**src/rtl/generic_pkg.sv**
```systemverilog
// Shared types and helpers for the serializer blocks.
// Latency: n/a (types and constant functions only).
// Backpressure: n/a.
package generic_pkg;

    // Serializer control states: waiting for a word, or shifting one out.
    typedef enum logic {
        IDLE  = 1'b0,
        SHIFT = 1'b1
    } ser_state_t;

    // Counter width able to index n items; never collapses to zero bits.
    function automatic int cnt_w(input int n);
        return (n <= 1) ? 1 : $clog2(n);
    endfunction

endpackage

```
**src/rtl/x_in_to_single_out.sv**
```systemverilog
// Parallel-to-serial: accepts a NUM_INS-bit word, emits it one bit per accepted beat.
// Latency: word accepted at edge k -> first bit valid in cycle k+1; full rate back-to-back.
// Backpressure: out_ready low freezes out_bit/out_valid; in_ready only rises in IDLE or on a consumed last bit.

// Register with synchronous active-high reset to a fixed value.
`ifndef REG_DECL_DEFINED
`define REG_DECL_DEFINED
`define REG_DECL(q, rstval, d) \
    always_ff @(posedge clk) begin \
        if (rst) q <= rstval; \
        else     q <= d; \
    end
`endif

module x_in_to_single_out
    import generic_pkg::*;
#(
    parameter int NUM_INS   = 8,
    parameter bit LSB_FIRST = 1'b1,
    parameter bit IDLE_VAL  = 1'b0
) (
    input  logic               clk,
    input  logic               rst,
    input  logic [NUM_INS-1:0] in_data,
    input  logic               in_valid,
    output logic               in_ready,
    output logic               out_bit,
    output logic               out_valid,
    input  logic               out_ready,
    output logic               out_first,
    output logic               out_last
);

    localparam int             CW       = cnt_w(NUM_INS);
    localparam logic [CW-1:0]  CNT_LAST = CW'(NUM_INS - 1);

    ser_state_t         state;
    ser_state_t         state_nxt;
    logic [CW-1:0]      cnt;
    logic [CW-1:0]      cnt_nxt;
    logic [NUM_INS-1:0] word;
    logic [NUM_INS-1:0] word_nxt;
    logic [CW-1:0]      bit_idx;

    logic shifting;
    logic at_last;
    logic word_done;
    logic load;

    assign shifting  = (state == SHIFT);
    assign at_last   = shifting && (cnt == CNT_LAST);
    // The sink taking the last bit frees the word register this very cycle,
    // which is what lets the next word load without a bubble.
    assign word_done = at_last && out_ready;
    assign in_ready  = !shifting || word_done;
    assign load      = in_valid && in_ready;

    // Next-state, counter and word-register update rules.
    always_comb begin
        state_nxt = state;
        cnt_nxt   = cnt;
        word_nxt  = word;
        if (load) begin
            state_nxt = SHIFT;
            cnt_nxt   = '0;
            word_nxt  = in_data;
        end else if (word_done) begin
            state_nxt = IDLE;
        end else if (shifting && out_ready) begin
            cnt_nxt   = cnt + 1'b1;
        end
    end

    // FSM state register.
    `REG_DECL(state, IDLE, state_nxt)

    // Bit counter; stays within 0..NUM_INS-1 and restarts only on load.
    `REG_DECL(cnt, '0, cnt_nxt)

    // Captured word; later in_data changes do not disturb it.
    `REG_DECL(word, '0, word_nxt)

    // cnt never exceeds CNT_LAST, so the mirrored index stays in range.
    assign bit_idx   = LSB_FIRST ? cnt : (CNT_LAST - cnt);

    assign out_valid = shifting;
    assign out_bit   = shifting ? word[bit_idx] : IDLE_VAL;
    assign out_first = shifting && (cnt == '0);
    assign out_last  = at_last;

endmodule
```
**config.mk**
```make
export PLATFORM = ihp-sg13g2
export DESIGN_NAME = x_in_to_single_out
export DESIGN_NICKNAME = d
export VERILOG_FILES = /design/src/rtl/generic_pkg.sv /design/src/rtl/x_in_to_single_out.sv
export SDC_FILE = /design/constraint.sdc
export NUM_CORES = 1
export LEC_CHECK = 0
export CAP_MARGIN = 20
export CORE_UTILIZATION = 40
export CTS_CLUSTER_DIAMETER = 50
export DETAILED_ROUTE_END_ITERATION = 7
export DONT_BUFFER_PORTS = 1
export RECOVER_POWER = 100
export SYNTH_ARGS = -nofsm -noshare
export SYNTH_HDL_FRONTEND = slang
export SYNTH_SLANG_ARGS = --single-unit
```
**constraint.sdc**
```tcl
create_clock -name clk -period 2.05 [get_ports clk]
set_clock_uncertainty 0.1 [all_clocks]
set_input_delay 0.205 -clock clk [delete_from_list [all_inputs] [get_ports clk]]
set_output_delay 0.205 -clock clk [all_outputs]
set_load 0.005 [all_outputs]
```
* Yosys cells after proc, flatten, opt, wreduce, memory -nomap -nowiden
Index checks and enable logic that the tools add are counted.
** Operators by class
- Add/subtract/negate cells :: 1
- Magnitude comparators :: 1
- Equality and inequality tests :: 1
- Multiplexer cells :: 5
- Bitwise logic cells :: 1
- Reductions and logical operators :: 11
** Operator list (count)
- logical AND 1 bit :: 5
- less-than comparator 3 x 4 -> 1 bit, second input constant :: 1
- 2-to-1 mux 1 bit :: 4
- adder 3 x 1 -> 3 bit, second input constant :: 1
- binary-select mux 1 bit (select 3 bit) :: 1
- equality test 3 bit, second input constant :: 1
- zero test 3 bit :: 1
- AND reduction 2 bit :: 1
- nonzero test 2 bit :: 1
- OR reduction 2 bit :: 1
- zero test 1 bit :: 1
- logical OR 1 bit :: 1
- inverter 1 bit :: 1
** Storage, ports and cells
- Register bits :: 12
- Logic and storage cells :: 23

* Depth between registers and ports, before layout
Gate-level depths: netlist (run 1).
- Depth after elaboration :: 6
- Gate-level depth with buffers :: 6
- Depth with buffers taken out :: 3

* Worst setup path before layout (run 1)
Ideal clock, no wire load.
- Path kind :: register to register
- From :: reg cnt[1], in the netlist bit_idx[1]
- To :: reg cnt[0], in the netlist bit_idx[0]
- Setup time :: 0.127 ns
- Arrival :: 0.715 ns
- Path slack :: 1.107 ns
- Stages on the path, launching flop included :: 7
- Buffers on the path :: 3
- Path through :: dfrbpq_1 -> buf_16 -> nand4_1 -> buf_4 -> buf_16 -> a21oi_2 -> nor4_2
** Between the ends
- Word-level cells in the longest chain between the ends :: 6
** RTL lines
- start, declared :: RTL line x_in_to_single_out.sv:39 : logic [CW-1:0] cnt;
- equality test 3 bit (*) :: RTL line x_in_to_single_out.sv:51 : assign at_last = shifting && (cnt == CNT_LAST);
- logical AND 1 bit (*) :: RTL line x_in_to_single_out.sv:51
- logical AND 1 bit (*) :: RTL line x_in_to_single_out.sv:54 : assign word_done = at_last && out_ready;
- logical OR 1 bit :: RTL line x_in_to_single_out.sv:55 : assign in_ready = !shifting || word_done;
- logical AND 1 bit :: RTL line x_in_to_single_out.sv:56 : assign load = in_valid && in_ready;
- OR reduction 2 bit (no line)
Every way passes the cells marked *; elsewhere a longest branch is shown, timed or not.
A chain may end at the register's enable or synchronous reset.

* Worst setup path after layout (run 1)
- From :: reg cnt[0], in the netlist bit_idx[0]
- To :: out in_ready
** Between the ends
- Word-level cells in the longest chain between the ends :: 4
** RTL lines
- equality test 3 bit :: RTL line x_in_to_single_out.sv:51
- logical AND 1 bit :: RTL line x_in_to_single_out.sv:51
- logical AND 1 bit :: RTL line x_in_to_single_out.sv:54
- logical OR 1 bit :: RTL line x_in_to_single_out.sv:55
- end, declared :: RTL line x_in_to_single_out.sv:26 : output logic in_ready,
No other way between the ends.

==> flow_metrics.env, run 1 <==
export IMPL_dieWidth_microns=98.4
export IMPL_drv_fanout=0
export IMPL_clkTransAtPathRegs_ns=0.07
export IMPL_antenna_left=0
export IMPL_ctsLongestPathBuffers=2
export IMPL_drc=0
export IMPL_initial_core_util_pct=42.3
export IMPL_grt_pass1_vias=736
export IMPL_drt_vias_per_instance=6.50
export IMPL_max_freq_mhz=712
export IMPL_cts_resized=0
export IMPL_cts_tree="done"
export IMPL_die_area_sq_um=9680
export IMPL_grt_pass1_wl_microns=4640
export IMPL_r2r_start="bit_idx[0]"
export IMPL_stdcell_count=116
export IMPL_hold_start="in_valid"
export IMPL_ys_types=25
export IMPL_design_core_area_sq_um=3800
export IMPL_ys_seq_elements=12
export IMPL_ir_drop_mv=2.03
export IMPL_wl_per_cell_microns=24.7
export IMPL_slew_headroom_pct=86.8
export IMPL_leakage_nw=139
export IMPL_endpoint_kind="primary output"
export IMPL_setup_violations=0
export IMPL_netlist_top_cells_area="dfrbpq_1, nand4_1, nand3_1"
export IMPL_htree_levels=1
export IMPL_period_needed_ns=1.41
export IMPL_die_h_microns=98.4
export IMPL_dr_pass1_iters=4
export IMPL_synthCells=99
export IMPL_post_route_period_util_pct=68.5
export IMPL_vias=754
export IMPL_synthesis_area_sq_um=1610
export IMPL_p_per_area_nw_per_um2=282
export IMPL_layout_commonest_cell="nand4_1"
export IMPL_setup_tns_ns=0
export IMPL_fillers=254
export IMPL_io_pins=17
export IMPL_num_tap_cells=0
export IMPL_grt_overflow=0
export IMPL_tightest_slew_ns=0.330
export IMPL_antenna_cells=0
export IMPL_syn_avg_cell_area_sq_um=16.2
export IMPL_run_status="finished, final reports clean"
export IMPL_cts_buffers=3
export IMPL_hold_viol=0
export IMPL_synth_top_area_cell="dfrbpq_1"
export IMPL_io_buffers=0
export IMPL_placed_cells=112
export IMPL_rows=16
export IMPL_crit_type="flop to primary output"
export IMPL_hold_path_class="input port to flop"
export IMPL_gp_congestion=0.493
export IMPL_layout_common_cells="nand4_1, nand3_1, nand2_1, dfrbpq_1, tiehi"
export IMPL_areaGrowthSynthToFinish_pct=0.000124
export IMPL_wirelength_microns=2860
export IMPL_startpoint="bit_idx[0]"
export IMPL_synth_seq_area_share_pct=36.6
export IMPL_drt_iter0_drc=52
export IMPL_insertion_delay_ns=0.17
export IMPL_cp_max_fo=8
export IMPL_final_nets=130
export IMPL_slew_viol_final=0
export IMPL_synth_top_area_share_pct=36.6
export IMPL_arrival_ns=1.10
export IMPL_cp_start_kind="flop"
export IMPL_layout_drive_gt1_share_pct=4.31
export IMPL_cts_sinks=12
export IMPL_dpl_hpwl_microns=2190
export IMPL_yosysWarnings=1
export IMPL_cp_required_ns=1.75
export IMPL_maxCapViolations=0
export IMPL_power_uw=453
export IMPL_antenna_found_initial=0
export IMPL_grt_max_degree=12
export IMPL_rsz0062_at_grt="no"
export IMPL_track_usage_pct=4.48
export IMPL_root_buffer="buf_2"
==> synth_stat cells <==
cell and n:
nor4_2 2, and4_1 1, nand4_1 18, nand3_1 17
nor4_1 1, nand2b_1 1, buf_2 3, nor2b_1 2
nor2_1 2, a21oi_2 1, nor3_1 1, or3_1 8
buf_8 2, buf_16 2, mux4_1 2, a21oi_1 4
tiehi 1, inv_1 2, and2_1 1, inv_2 1
nand2_1 12, buf_1 1, buf_4 1, dfrbpq_1 12
and3_1 1
==> metrics by stage <==
| stage | util, % | instance area [sq um] | hold WS (ns) | worst slack [ns] |
|---|---|---|---|---|
| 5_1_grt | 42.3 | 1610 | 0.0745 | 0.511 |
| 2_1_floorplan | - | 1690 | 0.216 | 1.11 |
| 3_3_place_gp | 41.6 | 1580 | 0.167 | 0.865 |
| 4_1_cts | 42.7 | 1620 | 0.0676 | 0.598 |
| 3_5_place_dp | 41.6 | 1580 | 0.167 | 0.792 |
| 6_report | 42.3 | 1610 | 0.0740 | 0.645 |
==> sequential cells by signal, summed over array words and instances, names as in the netlist <==
signal	cells
out_valid	1
word	8
bit_idx	3
==> power by group <==
part	switching (mW)	internal (mW)
combinational	0.0233	0.0152
clock	0.0491	0.0294
sequential	0.00639	0.330
total	0.0788	0.374
==> repair_timing <==
action,in CTS,in global routing
hold buffers,1,0
endpoints found under the hold margin,4,0
setup buffers,0,0
==> final timing paths <==
check,slack (ns),endpoint,depth (start not counted)
hold / removal,0.07,bit_idx[2],3
hold reg to reg,0.26,word[7],2
setup reg to reg,0.78,bit_idx[0],5
setup / recovery,0.64,in_ready,4
==> critical path: stages (launching register included) <==
cell      delay (ns)
dfrbpq_1        0.25
nand4_1         0.23
buf_1           0.20
buf_1           0.16
nand2_1         0.09
==> layout make-up <==
cell class	instances	area, sq um	share of cell area (%)
Multi-Input combinational cell	74	791	49.2
Sequential cell	12	588	36.6
Timing Repair Buffer	12	96.2	5.98
Tie cell	12	87.1	5.42
Clock buffer	3	27.2	1.69
Inverter	3	18.1	1.13
==> per-layer routing <==
metal | track usage [%] | vias to the layer above | part of all wire, % | routed length, microns
Metal5 | 0 | - | 0.17 | 5
Metal4 | 0 | 2 | 1.3 | 36
Metal3 | 7.24 | 14 | 48 | 1380
Metal2 | 11.2 | 333 | 50 | 1440
Metal1 | - | 405 | - | -
==> cells by family (layout without fill, tap and decap cells) <==
group | Yosys count | count (layout) | share of synthesized area, %
buffers and inverters | 12 | 18 | 12.8
AO/OA/AOI/OAI | 5 | 5 | 3.16
AND/OR/NAND/NOR | 67 | 67 | 42.3
other | 1 | 12 | 0.451
flip-flops | 12 | 12 | 36.6
multiplexers | 2 | 2 | 4.74
(Power assumes the default switching activity.)
==> run 2, diff against run 1 <==
==> constraint.sdc (replaced) <==
create_clock -name clk -period 1.25 [get_ports clk]
set_clock_uncertainty 0.1 [all_clocks]
set_input_delay 0.125 -clock clk [delete_from_list [all_inputs] [get_ports clk]]
set_output_delay 0.125 -clock clk [all_outputs]
set_load 0.005 [all_outputs]
==> flow_metrics.env, run 2 (synthesis gave the netlist of run 1 again) <==
export IMPL_ir_drop_mv=2.93
export IMPL_initial_core_util_pct=42.3
export IMPL_cp_start_kind="flop"
export IMPL_slew_headroom_pct=85.8
export IMPL_wl_metal4_microns=68
export IMPL_drt_iter0_drc=60
export IMPL_post_route_period_util_pct=89.4
export IMPL_cts_tree="done"
export IMPL_rsz0062_at_grt="no"
export IMPL_hold_path_class="input port to flop"
export IMPL_areaGrowthSynthToFinish_pct=3.84
export IMPL_die_area_sq_um=9680
export IMPL_drt_vias_per_instance=6.64
export IMPL_setup_tns_ns=0
export IMPL_io_pins=17
export IMPL_hold_viol=0
export IMPL_drv_fanout=0
export IMPL_stdcell_count=121
export IMPL_grt_pass1_wl_microns=5080
export IMPL_root_buffer="buf_2"
export IMPL_rows=16
export IMPL_setup_violations=0
export IMPL_layout_commonest_cell="nand4_1"
export IMPL_layout_drive_gt1_share_pct=7.44
export IMPL_dpl_hpwl_microns=2370
export IMPL_drc=0
export IMPL_multi_input_area_sq_um=791
export IMPL_crit_type="flop to primary output"
export IMPL_wirelength_microns=3040
export IMPL_cp_max_fo=8
export IMPL_final_nets=135
export IMPL_grt_max_degree=12
export IMPL_cp_top_family="multiplexers"
export IMPL_slew_viol_final=0
export IMPL_clkTransAtPathRegs_ns=0.07
export IMPL_path_buf_inv=1
export IMPL_rr_endpoint="bit_idx[0]"
export IMPL_wl_per_cell_microns=25.1
export IMPL_startpoint="bit_idx[1]"
export IMPL_crit_end="out_bit"
export IMPL_power_uw=746
export IMPL_p_per_area_nw_per_um2=447
export IMPL_period_needed_ns=1.12
export IMPL_cts_buffers=3
export IMPL_final_util_pct=43.9
export IMPL_tightest_slew_ns=0.357
export IMPL_ctsLongestPathBuffers=2
export IMPL_antenna_found_initial=0
export IMPL_grt_pass1_vias=806
export IMPL_critPathMaxStageDelay_ns=0.25
export IMPL_insertion_delay_ns=0.17
export IMPL_fillers=247
export IMPL_endpoint_kind="primary output"
export IMPL_design_core_area_sq_um=3800
export IMPL_track_usage_pct=4.92
export IMPL_grt_overflow=0
export IMPL_run_status="finished, final reports clean"
export IMPL_dieWidth_microns=98.4
export IMPL_gp_congestion=0.485
export IMPL_num_tap_cells=0
export IMPL_arrival_ns=0.89
export IMPL_leakage_nw=136
export IMPL_vias=804
export IMPL_cp_num_cells=4
export IMPL_antenna_cells=0
export IMPL_layout_common_cells="nand4_1, nand3_1, nand2_1, tiehi"
export IMPL_cts_sinks=12
export IMPL_die_h_microns=98.4
export IMPL_antenna_left=0
export IMPL_dr_pass1_iters=4
export IMPL_seqCellArea_sq_um=590
export IMPL_cpMaxStageDelayCell="mux4_1"
export IMPL_placed_cells=114
export IMPL_cp_required_ns=1.02
export IMPL_htree_levels=1
export IMPL_cp_cell_sequence="buf_2 > mux4_1 > nand2_1 > a21oi_1"
export IMPL_r2r_cells=5
export IMPL_rrSetupSlack_ns=0.18
export IMPL_max_freq_mhz=895
export IMPL_drt_metal2_wl_microns=1550
export IMPL_largest_reg_flops=8
export IMPL_io_buffers=0
export IMPL_r2r_start="bit_idx[0]"
export IMPL_maxCapViolations=0
export IMPL_wl_metal3_microns=1420
## run 2: report_power, final
part,switching (mW),internal (mW)
combinational,0.0381,0.0286
sequential,0.0128,0.542
clock,0.0772,0.0481
## run 2: cell type report
| cell class | instances | area share [%] |
|---|---|---|
| multi-input cells | 74 | 47.4 |
| repair buffers | 17 | 9.35 |
| inverters | 3 | 1.09 |
| tie cells | 12 | 5.22 |
| clock buffers | 3 | 1.63 |
| flip-flops and latches | 12 | 35.3 |
## run 2: worst min-delay path by stage
stage | startpoint | to | slack [ns] | cells past startpoint
5_1_grt | in_data[7] | word[7] | 0.009 | 2
3_3_place_gp | rst | out_valid | 0.09 | 1
2_1_floorplan | in_data[5] | word[5] | 0.18 | 2
3_5_place_dp | rst | out_valid | 0.09 | 1
4_1_cts | in_data[7] | word[7] | 0.006 | 2
6_report | in_data[1] | word[1] | 0.01 | 2
## run 2: repair_timing
action                                 in CTS  in global routing
hold buffers                                2                  1
setup endpoints to repair                   0                  2
endpoints found under the hold margin       4                  1
gates resized for setup                     0                  3
setup buffers                               0                  1
## run 2: metal layers
layer,GRT usage (%),vias to the layer above,part of all wire [%]
Metal1,-,413,-
Metal3,7.47,17,47
Metal2,12.8,374,51
Metal5,0,-,0
Metal4,0.104,0,2.2
## run 2: worst register-to-register path, delay by kind of cell (launching register included)
kind                   cells  stage delay, ns
buffers and inverters      2            0.26
DFF                        1            0.22
AOI/OAI and AO/OA          1            0.11
and+or+nand+nor            2            0.23
## run 2: stage by stage
stage | setup slack, ns | area (sq um) | hold slack, ns
after CTS | 0.0176 | 1660 | 0.00609
final | 0.132 | 1670 | 0.0146
after detailed placement | 0.144 | 1600 | 0.0872
after floorplan | 0.307 | 1690 | 0.184
after global routing | 0.0217 | 1670 | 0.00900
after global placement | 0.199 | 1600 | 0.0872
==> run 3, diff against run 2 <==
--- a/config.mk
+++ b/config.mk
@@ -10,6 +10,7 @@
 export CTS_CLUSTER_DIAMETER = 50
 export DETAILED_ROUTE_END_ITERATION = 7
 export DONT_BUFFER_PORTS = 1
+export PLACE_DENSITY = 0.58
 export RECOVER_POWER = 100
 export SYNTH_ARGS = -nofsm -noshare
 export SYNTH_HDL_FRONTEND = slang
==> flow_metrics.env, run 3 (synthesis gave the netlist of run 1 again) <==
export IMPL_run_status="finished, final reports clean"
export IMPL_endpoint_kind="primary output"
export IMPL_layout_common_cells="nand4_1, nand3_1"
export IMPL_post_route_period_util_pct=93.2
export IMPL_setup_violations=0
export IMPL_fillers=248
export IMPL_ctsLongestPathBuffers=2
export IMPL_num_tap_cells=0
export IMPL_grt_overflow=0
export IMPL_drt_metal2_wl_microns=1530
export IMPL_setup_tns_ns=0
export IMPL_die_area_sq_um=9680
export IMPL_r2r_cells=4
export IMPL_startpoint="bit_idx[0]"
export IMPL_track_usage_pct=4.61
export IMPL_dpl_hpwl_microns=2320
export IMPL_hold_viol=0
export IMPL_drt_vias_per_instance=6.26
export IMPL_p_per_area_nw_per_um2=453
export IMPL_wl_metal4_microns=39
export IMPL_rr_endpoint="word[1]"
export IMPL_drc=0
export IMPL_drt_iter0_drc=28
export IMPL_wl_per_cell_microns=24.9
export IMPL_grt_pass1_wl_microns=4820
export IMPL_ir_drop_mv=2.79
export IMPL_antenna_left=0
export IMPL_tightest_slew_ns=0.344
export IMPL_design_core_area_sq_um=3800
export IMPL_cp_required_ns=1.02
export IMPL_cts_buffers=3
export IMPL_final_nets=132
export IMPL_max_freq_mhz=859
export IMPL_io_pins=17
export IMPL_antenna_cells=0
export IMPL_cts_setup_buffers=0
export IMPL_io_buffers=0
export IMPL_drv_fanout=0
export IMPL_cp_start_kind="flop"
export IMPL_root_buffer="buf_2"
export IMPL_r2r_start="out_valid"
export IMPL_grt_pass1_vias=757
export IMPL_hold_path_class="input port to flop"
export IMPL_crit_type="flop to primary output"
export IMPL_gp_congestion=0.483
export IMPL_crit_end="out_bit"
export IMPL_grt_max_degree=12
export IMPL_maxCapViolations=0
export IMPL_cts_sinks=12
export IMPL_clkTransAtPathRegs_ns=0.07
export IMPL_areaGrowthSynthToFinish_pct=2.14
export IMPL_arrival_ns=0.94
export IMPL_rrSetupSlack_ns=0.24
export IMPL_vias=739
export IMPL_layout_drive_gt1_share_pct=5.08
export IMPL_rsz0062_at_grt="no"
export IMPL_layout_commonest_cell="nand4_1"
export IMPL_insertion_delay_ns=0.16
export IMPL_rows=16
export IMPL_antenna_found_initial=0
export IMPL_seqCellArea_sq_um=588
export IMPL_period_needed_ns=1.16
export IMPL_finalWorstSetupSlack_ns=0.0854
export IMPL_dieWidth_microns=98.4
export IMPL_die_h_microns=98.4
export IMPL_slew_viol_final=0
export IMPL_slew_headroom_pct=86.3
export IMPL_wl_metal3_microns=1370
export IMPL_top_layer_used="Metal4"
export IMPL_htree_levels=1
export IMPL_cp_max_fo=6
export IMPL_cts_tree="done"
export IMPL_wirelength_microns=2940
export IMPL_dp_slack_ns=0.271
export IMPL_largest_reg_flops=8
export IMPL_leakage_nw=137
export IMPL_initial_core_util_pct=42.3
export IMPL_dr_pass1_iters=5
export IMPL_multi_input_area_sq_um=802
[run 3: metrics by stage]
step | instance area, sq um | hold slack (ns) | std cells | utilization [%] | power [mW]
detailed placement | 1590 | 0.0856 | 113 | 41.8 | 0.624
global placement | 1590 | 0.0865 | 113 | 41.8 | 0.624
finish | 1640 | 0.0138 | 118 | 43.2 | 0.743
floorplan | 1690 | 0.184 | 110 | - | 0.614
global route | 1640 | 0.00954 | 118 | 43.2 | 0.770
CTS | 1630 | 0.00341 | 117 | 42.9 | 0.747
[run 3: layer usage]
metal | up-vias | track usage (%)
Metal4 | 0 | 0
Metal1 | 408 | -
Metal3 | 8 | 7.39
Metal2 | 323 | 11.6
Metal5 | - | 0
[run 3: power breakdown]
part           internal, mW  switching [mW]
logic                0.0270          0.0384
registers             0.541          0.0123
clock network        0.0481          0.0763
[run 3: worst max-delay path, stage by stage, from the launching register on]
cell      delay, ns
dfrbpq_1       0.23
buf_1          0.17
mux4_1         0.26
nand2b_1       0.04
a21oi_1        0.08
[run 3: final cells by class]
type,count,share of cell area (%)
timing repair buffer,14,7.29
inverter,3,1.10
sequential,12,35.8
clock buffer,3,1.66
multi-input combinational,74,48.8
tie,12,5.30
[run 3: how the worst min path moves through the flow]
stage	startpoint	to	slack [ns]	cells past startpoint
final	in_data[7]	word[7]	0.01	2
after global routing	in_data[7]	word[7]	0.01	2
after CTS	in_valid	bit_idx[2]	0.003	3
after detailed placement	rst	out_valid	0.09	1
after global placement	rst	out_valid	0.09	1
after floorplan	in_data[5]	word[5]	0.18	2
[run 3: repair_timing]
item | 4_1_cts | 5_1_grt
hold buffers | 1 | 1
resized for setup | 0 | 0
endpoints found under the hold margin | 4 | 1
